**config.mk**
```make
export PLATFORM = asap7
export DESIGN_NAME = instr_encoder
export DESIGN_NICKNAME = d
export VERILOG_FILES = /design/src/rtl/instr_encoder.sv
export SDC_FILE = /design/constraint.sdc
export NUM_CORES = 1
export LEC_CHECK = 0
export BUFFER_PORTS_ARGS = -buffer_cell BUFx2_ASAP7_75t_R
export CORE_ASPECT_RATIO = 1.1
export CORE_UTILIZATION = 57
export CORNER = BC
export DETAILED_ROUTE_END_ITERATION = 12
export PLACE_DENSITY = 0.92
export SYNTH_ARGS = -nofsm -noshare
export SYNTH_HDL_FRONTEND = slang
export SYNTH_SLANG_ARGS = --single-unit
```
**constraint.sdc**
```tcl
# times in ps, capacitances in fF
create_clock -name clk -period 291 [get_ports clk]
set_input_delay 43.65 -clock clk [delete_from_list [all_inputs] [get_ports clk]]
set_output_delay 43.65 -clock clk [all_outputs]
set_load 1 [all_outputs]
```
**src/rtl/instr_encoder.sv**
```systemverilog
// RV64 instruction encoder: turns field bundles into 32-bit words with
// sequential addresses, using a valid/ready handshake on both sides.
module instr_encoder #(
  parameter int MAX_INSTR = 1024
) (
  input  logic        clk,
  input  logic        rst_n,
  input  logic        start,
  input  logic [63:0] baseAddr,
  input  logic        inValid,
  output logic        inReady,
  input  logic [2:0]  opSel,
  input  logic [4:0]  rd,
  input  logic [4:0]  rs1,
  input  logic [4:0]  rs2,
  input  logic [12:0] imm,
  output logic        outValid,
  input  logic        outReady,
  output logic [31:0] instruction,
  output logic [63:0] instrAddr,
  output logic [15:0] count,
  output logic        error
);

  typedef enum logic [1:0] {IDLE, RUN, DONE, ERR} state_t;

  localparam logic [16:0] MAX_ACC = 17'(MAX_INSTR);
  localparam logic [15:0] MAX_CNT = 16'(MAX_INSTR);

  state_t      state;
  logic [63:0] next_addr;
  logic [16:0] acc_cnt;
  logic [31:0] enc_word;
  logic        enc_illegal;
  logic        accept;
  logic        xfer;

  always_comb begin
    enc_word    = '0;
    enc_illegal = 1'b0;
    case (opSel)
      3'd0: enc_word = {7'b0000000, rs2, rs1, 3'b000, rd, 7'b0110011};
      3'd1: enc_word = {7'b0100000, rs2, rs1, 3'b000, rd, 7'b0110011};
      3'd2: enc_word = {7'b0000000, rs2, rs1, 3'b111, rd, 7'b0110011};
      3'd3: enc_word = {7'b0000000, rs2, rs1, 3'b110, rd, 7'b0110011};
      3'd4: begin
        // offset must fit the 12-bit signed field
        enc_illegal = imm[12] ^ imm[11];
        enc_word    = {imm[11:0], rs1, 3'b011, rd, 7'b0000011};
      end
      3'd5: begin
        enc_illegal = imm[12] ^ imm[11];
        enc_word    = {imm[11:5], rs2, rs1, 3'b011, imm[4:0], 7'b0100011};
      end
      3'd6: begin
        enc_illegal = imm[0];
        enc_word    = {imm[12], imm[10:5], rs2, rs1, 3'b000, imm[4:1], imm[11], 7'b1100011};
      end
      default: enc_illegal = 1'b1;
    endcase
  end

  assign inReady = (state == RUN) && !start && (acc_cnt < MAX_ACC) && (!outValid || outReady);
  assign accept  = inValid && inReady;
  assign xfer    = outValid && outReady;

  always_ff @(posedge clk or negedge rst_n) begin
    if (!rst_n) begin
      state       <= IDLE;
      outValid    <= 1'b0;
      instruction <= '0;
      instrAddr   <= '0;
      count       <= '0;
      error       <= 1'b0;
      next_addr   <= '0;
      acc_cnt     <= '0;
    end else if (start) begin
      state     <= RUN;
      outValid  <= 1'b0;
      count     <= '0;
      error     <= 1'b0;
      next_addr <= baseAddr;
      acc_cnt   <= '0;
    end else begin
      if (xfer) begin
        outValid <= 1'b0;
        count    <= count + 16'd1;
      end
      // a legal accept reloads outValid after any same-cycle transfer cleared it
      if (accept) begin
        if (enc_illegal) begin
          error <= 1'b1;
          state <= ERR;
        end else begin
          outValid    <= 1'b1;
          instruction <= enc_word;
          instrAddr   <= next_addr;
          next_addr   <= next_addr + 64'd4;
          acc_cnt     <= acc_cnt + 17'd1;
        end
      end else if (state == RUN && count == MAX_CNT && !outValid) begin
        state <= DONE;
      end
    end
  end

endmodule
```
## Yosys cells after proc, flatten, opt, wreduce, memory -nomap -nowiden

Index checks and enable logic that the tools add are counted.

| word-level totals | value |
|---|---|
| register bits | 197 |
| latch bits | 0 |
| bits in writable memories | 0 |
| ROM bits | 0 |
| input port bits | 100 |
| output and inout port bits | 115 |
| word-level logic and storage cells | 67 |
| memories | 0 |

| cells by class | value |
|---|---|
| $add $sub $neg | 3 |
| multipliers | 0 |
| div/mod/pow operators | 0 |
| $lt $le $gt $ge | 1 |
| eq/ne operators | 10 |
| shifts and indexed selects | 0 |
| muxes and demuxes | 21 |
| bitwise operators | 3 |
| reductions and logical operators | 21 |

Operator list:

| cell | number |
|---|---|
| case mux 32 bit (7 select lines) | 1 |
| two-way mux 64 bit | 3 |
| adder 64 x 3 -> 64 bit, second input constant | 1 |
| two-way mux 17 bit | 3 |
| two-way mux 16 bit | 2 |
| adder 17 x 1 -> 17 bit, second input constant | 1 |
| < comparator 17 x 11 -> 1 bit, second input constant | 1 |
| adder 16 x 1 -> 16 bit, second input constant | 1 |
| equality test 16 x 11 -> 1 bit, second input constant | 1 |
| equality test 3 bit, second input constant | 3 |
| two-way mux 2 bit | 4 |
| logical AND 1 bit | 7 |
| two-way mux 1 bit | 7 |
| equality test 3 x 2 -> 1 bit, second input constant | 2 |
| AND reduction 2 bit | 3 |
| nonzero test 2 bit | 3 |
| OR reduction 4 bit | 1 |
| equality test 3 x 1 -> 1 bit, second input constant | 1 |
| zero test 3 bit | 1 |
| inequality test 3 bit, second input constant | 1 |
| case mux 1 bit (3 select lines) | 1 |
| AND reduction 3 bit | 1 |
| nonzero test 3 bit | 1 |
| equality test 2 x 1 -> 1 bit, second input constant | 1 |
| other kinds (6) | 8 |

## Longest topological paths before layout

Gate-level depths: netlist of run 1.

| depth | value |
|---|---|
| depth in word-level cells | 7 |
| depth in mapped cells | 9 |
| gate-level depth less buffers | 6 |

## Least setup slack after synthesis of run 1

OpenSTA, ideal clock, no wires.

| timing path | value |
|---|---|
| path kind | register to register |
| from | register next_addr[2] |
| to | register next_addr[47] |
| library setup time | 15.3 ps |
| arrival | 239.3 ps |
| data required time | 275.7 ps |
| path slack | 36.3 ps |
| cell stages (with the launch flop) | 8 |
| path buffers | 1 |
| period minus slack after synthesis | 254.7 ps |
| cell sequence | DFFASRHQNx1 -> OR3x2 -> OR3x2 -> OR3x1 -> BUFx3 -> OR5x1 -> OR3x1 -> NAND3x1 |

| between the ends | value |
|---|---|
| cells in the longest elaborated chain, start to end | 4 |

RTL lines:

| item | RTL line | text |
|---|---|---|
| from (decl) | 31 | `logic [63:0] next_addr;` |
| from (signal assigned) | 82 | `next_addr <= baseAddr;` |
| from (signal assigned) | 98 | `next_addr <= next_addr + 64'd4;` |
| adder 64 x 3 -> 64 bit | 98 |  |
| two-way mux 64 bit | 91 | `if (enc_illegal) begin` |
| two-way mux 64 bit | 90 | `if (accept) begin` |
| two-way mux 64 bit | 77 | `end else if (start) begin` |

No other way between the ends. The select of a mux whose other input is x is not followed.
A chain may end at the register's enable or synchronous reset.

## Worst setup path in the final report of run 1

| timing path | value |
|---|---|
| from | register next_addr[2] |
| to | register next_addr[42] |

The elaborated chain is that of the path after synthesis.

==> results of run 1 <==
## logic make-up (layout without fill, tap and decap cells)
group | after synthesis | after routing | share of synthesized area, %
xor gates and xnor gates | 22 | 22 | 2.278
and+or+nand+nor | 380 | 380 | 23.17
buffers and inverters | 241 | 518 | 8.181
DFF | 194 | 194 | 47.49
other | 2 | 196 | 0.05649
AOI/OAI and AO/OA | 267 | 267 | 18.83
## worst register-to-register path, stage by stage (launching register included)
cell         delay (ps)
DFFASRHQNx1          57
OR3x2                42
OR3x1                34
OR3x1                42
NOR2x1               34
AND4x1               30
AO221x1              24
## layout by cell type (no fill, tap or decap), types with 5 or more instances in the layout
master         n
TIEHIx1      194
OR5x1         16
BUFx3         23
AO32x1        10
NAND2x1       92
NOR2x1        21
DFFASRHQNx1  194
OA21x2        88
XOR2x2         8
AOI211x1       7
AO22x1        14
OA211x2        9
BUFx6f        13
AND4x1        16
AND2x2        32
OR4x1         50
OR3x1         51
AND3x1        44
INVx1        177
INVx5          5
NOR3x1        11
BUFx2        271
OAI21x1       17
OR2x2         32
AO221x1       16
AO21x1        92
XNOR2x2       14
BUFx10        16
AND5x1         5
## flip-flops by register name, summed over array words and instances (netlist names)
| register | cells |
|---|---|
| instrAddr | 64 |
| count | 16 |
| instruction | 29 |
| next_addr | 64 |
| outValid | 1 |
| state | 2 |
| acc_cnt | 17 |
| error | 1 |
## worst paths after layout
check / to / slack (ps) / cells past startpoint
worst max-delay path: next_addr[42]$_DFFE_PN0P_ / 15 / 6
worst min register to register: instruction[1]$_DFFE_PN0P_ / 39 / 1
max in group asynchronous: acc_cnt[5]$_DFFE_PN0P_ / 188 / 3
min in group asynchronous: instrAddr[14]$_DFFE_PN0P_ / 5 / 2
worst min-delay path: next_addr[55]$_DFFE_PN0P_ / 2 / 3
worst max register to register: next_addr[42]$_DFFE_PN0P_ / 15 / 6
## power by group through the flow
stage	Clock (mW)	Sequential [mW]	Combinational, mW
floorplan	0	1.16	0.519
global placement	0	1.17	0.761
detailed placement	0	1.18	0.770
CTS	0.817	1.16	0.785
global route	0.845	1.17	0.833
finish	0.817	1.16	0.793
## cells in the mapped netlist, types with 16 or more instances
cell type	count
OAI21x1	17
DFFASRHQNx1	194
OA21x2	88
AND3x1	44
OR2x2	32
NOR2x1	21
OR3x1	51
AND4x1	16
BUFx2	56
OR4x1	50
NAND2x1	93
AO21x1	92
AO221x1	16
INVx1	177
OR5x1	16
AND2x2	32
## per-stage QoR
step / worst slack [ps] / utilization (%)
after floorplan: 36.32 / -
after global placement: 29.59 / 68.18
after detailed placement: 23.54 / 68.18
after CTS: 19.36 / 71.64
after global routing: 10.92 / 72.22
final: 15.36 / 72.22
## layout make-up
type / instances / area share, %
tap: 126 / 1.910
clock inverter: 13 / 1.387
timing repair buffer: 308 / 12.35
clock buffer: 19 / 1.933
multi-input combinational: 669 / 35.68
tie: 196 / 4.457
inverter: 178 / 4.055
sequential: 194 / 38.23
## per-layer routing
metal,up-vias,track usage [%]
M1,4476,-
M2,6710,28.50
M3,1216,27.87
M4,168,4.602
M5,2,3.428
M6,2,0.01808
M7,-,0.1003
==> flow_summary_export.csv, run 1 <==
group,metric,value,unit
final_layout,synthToLayoutAreaGrowth,24.21,%
route,drcViolationCount,0,
sta,finalSetupTns,0,ps
logic_synthesis,yosys_warnings,1,
logic_synthesis,synth.distinct_cells,37,
cts,clock_latency,68,ps
route,drt_iter0_drc,475,
critical_path,cp.required,341,ps
route,wl_per_cell,2.198,um
critical_path,crit_type,"flop to flop",
global_routing,grt_max_degree,80,
sta,final_hold_viol_count,0,
final_layout,regArea,73.54,um2
floorplanning,rows,63,
flow_run,cap_violations,0,
logic_synthesis,synthCells,1106,
route,route.m4.wl,588,um
placed_design,postPlaceCellArea,181.6,um2
critical_path,crit_buf_inv,0,
cts,post-cts-setup-buffers,0,
floorplanning,die-height,19.29,um
final_layout,n_fill_cell,1281,
sta,period_needed,275.6,ps
cts,cts_resized,0,
sta,worst_pin_slew,290.3,ps
logic_synthesis,synth_area_leaders,"DFFASRHQNx1 47%, OA21x2 5.8%, NAND2x1 5.3%, AO21x1 5.2%, INVx1 5.0%",
floorplanning,dieArea,341.7,um2
sta,fin_crit_sh,94.72,%
sta,fin_skew,8.519,ps
cts,cts_htree_levels,4,
global_routing,grt_pass1_wl,5836,um
placed_design,port_buffers,212,
critical_path,cpPeakStageDelay,57,ps
pwr,p_leak,92.18,nW
global_routing,grt_pass1_vias,11550,
cts,cts_tree,"built",
sta,fmax,3628,MHz
placed_design,place.gp.congestion,0.5985,
cts,postCtsHoldBufs,39,
critical_path,r2r-start,"next_addr[2]$_DFFE_PN0P_",
pwr,peakVddDrop,7.868,mV
route,vias_per_cell,7.383,
pwr,p_sw_share,33.39,%
cts,clockBufferDepth,2,
cts,cts_root_buf,"BUFx4",
critical_path,worstPathCellList,"OR3x2, OR3x1, OR3x1, NOR2x1, AND4x1, AO221x1",
logic_synthesis,synthesis.area,154.9,um2
route,ant_nets,0,
critical_path,crit_family,"simple AND/OR/NAND/NOR gates",
floorplanning,initial_core_util,58.14,%
placed_design,place_inst,1611,
pwr,total_power,2.769,mW
final_layout,drive_gt1_share,34.24,%
critical_path,cp-startpoint,"next_addr[2]$_DFFE_PN0P_",
cts,path_clk_slew,15,ps
pwr,switching_power,924.9,uW
pwr,seqPwrFrac,41.9,%
logic_synthesis,yosysSeqAreaShare,47.49,%
cts,cts_sinks,194,
critical_path,arrival,326,ps
route,totalWireLength,3744,um
floorplanning,pin_count,215,
final_layout,final_nets,1664,
route,drt-pass1-iter-count,4,
floorplanning,die_w,17.72,um
critical_path,cp_slowest_cell,"DFFASRHQNx1",
logic_synthesis,synth_top_cell_area_share,47.49,%
critical_path,end_kind,"flop",
logic_synthesis,synthArstFlopShare,100.0,%
hold_path,hp-class,"input pin to flop",
sta,relSlewSlack,9.281,%
route,highest_layer,"M7",
route,route.vias.total,12570,
outcome,status,"completed",
global_routing,grt_overflow,0,
sta,rsz0062_at_grt,"false",
critical_path,cp_common_cell,"OR3x1",
final_layout,post-route-cell-area,192.4,um2
final_layout,fin_cells,1703,
final_layout,diodes,0,
placed_design,place_hpwl,2718,um
sta,finalSetupViolations,0,
critical_path,critPathMaxFanout,9,
hold_path,min_from,"baseAddr[55]",
sta,whs,1.995,ps
global_routing,grt_usage,13.16,%
logic_synthesis,synth_ff_type,"DFFASRHQNx1",
logic_synthesis,avgSynthCellArea,0.1400,um2
critical_path,startpoint_type,"flop",
final_layout,multi_input_area,68.63,um2
route,wl_m3,1900,um
route,wl_m2,1106,um
pwr,combPwrFrac,28.6,%
pwr,internal_power,1.845,mW
pwr,power_density,14400,nW/um2
floorplanning,core-area,266.4,um2
logic_synthesis,yosysTopAreaCell,"DFFASRHQNx1",
logic_synthesis,ys_ff_latch,194,
pwr,clockPowerShare,29.5,%
sta,slew_viol_final,0,
cts,cts_made_buffers,17,
Power figures use the tool's default switching activity.
==> run 2, diff against run 1 <==
--- a/config.mk
+++ b/config.mk
@@ -6,8 +6,10 @@
 export NUM_CORES = 1
 export LEC_CHECK = 0
 export BUFFER_PORTS_ARGS = -buffer_cell BUFx2_ASAP7_75t_R
+export CELL_PAD_IN_SITES_DETAIL_PLACEMENT = 0
+export CELL_PAD_IN_SITES_GLOBAL_PLACEMENT = 1
 export CORE_ASPECT_RATIO = 1.1
-export CORE_UTILIZATION = 57
+export CORE_UTILIZATION = 45
 export CORNER = BC
 export DETAILED_ROUTE_END_ITERATION = 12
 export PLACE_DENSITY = 0.92
==> run 2 against run 1 <==
  * First-iteration DRC count down 16%
  * Via count down 2.2%
  * Global-route usage down 2.1 points
  * Maximum frequency down 3.5%
  * Critical path type unchanged
  * The flow now finishes with violations (hold timing)
  * Critical endpoint is now acc_cnt[11]$_DFFE_PN0P_
==> flow_summary_export.csv, run 2 (synthesis results as in run 1) <==
group,metric,value,unit
outcome,status,"finished, violations left",
outcome,violations,"hold timing",
pwr,internal_power,1.927,mW
global_routing,grt_max_degree,80,
route,drt_iter0_drc,401,
cts,cts_sinks,194,
critical_path,worstPathCellList,"NOR2x1, OR4x1, AO211x2, AND2x2, BUFx6f, OR4x1, AOI21x1",
pwr,seqPwrFrac,41.2,%
final_layout,final_common_cell,"BUFx2",
sta,fmax,3502,MHz
final_layout,post-route-cell-area,193.1,um2
route,ant_nets,0,
route,route.vias.total,12290,
route,wl_m2,1272,um
sta,rsz0062_at_grt,"false",
global_routing,grt_usage,11.10,%
placed_design,place_hpwl,2846,um
cts,cts_tree,"built",
critical_path,cpPeakStageDelay,59,ps
sta,finalSetupViolations,0,
final_layout,drive_gt1_share,34.86,%
critical_path,startpoint_type,"flop",
cts,clock_latency,68,ps
floorplanning,pin_count,215,
cts,clockBufferDepth,2,
sta,relSlewSlack,37.91,%
route,vias_per_cell,7.089,
placed_design,postPlaceCellArea,181.7,um2
route,drt-pass1-iter-count,4,
critical_path,cp_common_cell,"OR4x1",
critical_path,critPathMaxFanout,44,
pwr,power_density,14570,nW/um2
sta,period_needed,285.6,ps
global_routing,grt_pass1_wl,5950,um
floorplanning,rows,71,
final_layout,n_fill_cell,1772,
pwr,switching_power,886.6,uW
critical_path,crit_family,"simple AND/OR/NAND/NOR gates",
route,wl_per_cell,2.227,um
cts,cts_htree_levels,4,
hold_path,hp-class,"input pin to asynchronous set/reset pin",
critical_path,arrival,333,ps
sta,whs,-4.419,ps
flow_run,cap_violations,0,
floorplanning,core-area,338.5,um2
sta,finalSetupTns,0,ps
route,route.m4.wl,541,um
route,wl_m3,1919,um
floorplanning,die_w,19.69,um
floorplanning,dieArea,422.4,um2
critical_path,cp.required,338,ps
final_layout,mostFrequentLayoutCells,"288 x BUFx2, 194 x DFFASRHQNx1, 194 x TIEHIx1",
sta,final_hold_viol_count,2,
sta,fin_crit_sh,98.13,%
pwr,clockPowerShare,30.7,%
pwr,p_sw_share,31.51,%
placed_design,port_buffers,212,
floorplanning,die-height,21.46,um
final_layout,top_regs,"instrAddr x64, next_addr x64, instruction x29",
sta,worst_pin_slew,198.7,ps
floorplanning,initial_core_util,45.75,%
pwr,peakVddDrop,4.653,mV
placed_design,place.gp.congestion,0.5982,
cts,cts_root_buf,"BUFx4",
sta,fin_skew,7.512,ps
global_routing,grt_pass1_vias,11390,
critical_path,end_kind,"flop",
final_layout,synthToLayoutAreaGrowth,24.67,%
final_layout,final_nets,1679,
final_layout,diodes,0,
critical_path,cp_slowest_cell,"DFFASRHQNx1",
cts,cts_made_buffers,17,
pwr,p_leak,93.20,nW
critical_path,crit_buf_inv,1,
sta,slew_viol_final,0,
global_routing,grt_overflow,0,
critical_path,crit_type,"flop to flop",
cts,path_clk_slew,15,ps
route,totalWireLength,3861,um
pwr,combPwrFrac,28.2,%
route,drcViolationCount,0,
## run 2: per-layer routing
layer	global-route usage, %	vias up	share of wire, %
M2	24.76	6665	33
M6	0	0	0
M4	4.048	141	14
M5	3.002	0	3.3
M1	-	4506	-
M3	22.61	981	50
M7	0	-	0
## run 2: worst reg2reg max path, stage delays in order (launching register included)
cell and delay (ps):
DFFASRHQNx1 59, NOR2x1 19, OR4x1 35, AO211x2 35
AND2x2 28, BUFx6f 20, OR4x1 63, AOI21x1 10
## run 2: final cells by class
class                   instances  area (um2)  share of cell area [%]
repair buffers                323       24.65                   12.77
well taps                     142       4.141                   2.145
clock inverters                 8      0.9623                  0.4984
clock buffers                  24       4.768                   2.469
flip-flops and latches        194       73.54                   38.09
tie cells                     196       8.573                   4.440
multi-input cells             669       68.63                   35.55
inverters                     178       7.800                   4.040
## run 2: path summary, 6_finish.rpt
check / slack (ps) / end / cells past startpoint / start
min: -4 / instrAddr[11]$_DFFE_PN0P_ / 2 / rst_n
min reg2reg: 37 / instruction[1]$_DFFE_PN0P_ / 1 / instruction[1]$_DFFE_PN0P_
max in group asynchronous: 182 / acc_cnt[9]$_DFFE_PN0P_ / 3 / rst_n
max reg2reg: 5 / acc_cnt[11]$_DFFE_PN0P_ / 7 / outValid$_DFF_PN0_
max: 5 / acc_cnt[11]$_DFFE_PN0P_ / 7 / outValid$_DFF_PN0_
min in group clk: 3 / next_addr[61]$_DFFE_PN0P_ / 3 / baseAddr[61]
## run 2: per-stage QoR
stage	std cells	util, %	power, mW	hold WS (ps)	setup slack [ps]
after floorplan	1300	-	1.677	26.75	36.32
after global placement	1625	53.68	1.940	37.34	25.65
after global routing	1734	57.04	2.901	0.04375	12.31
after detailed placement	1625	53.68	1.947	37.18	20.72
final	1734	57.04	2.814	-4.419	5.431
after CTS	1712	56.56	2.816	0.009819	18.68
## run 2: power by group through the flow
stage / clock network (mW) / registers (mW) / logic (mW)
after floorplan: 0 / 1.16 / 0.519
after global placement: 0 / 1.18 / 0.765
after detailed placement: 0 / 1.18 / 0.770
after CTS: 0.868 / 1.16 / 0.789
after global routing: 0.898 / 1.17 / 0.836
final: 0.862 / 1.16 / 0.792
## run 2: timing repair
action | CTS | global route
hold endpoints to repair | 63 | 22
hold buffers | 55 | 22
gates resized for setup | 0 | 0
setup buffers | 0 | 0
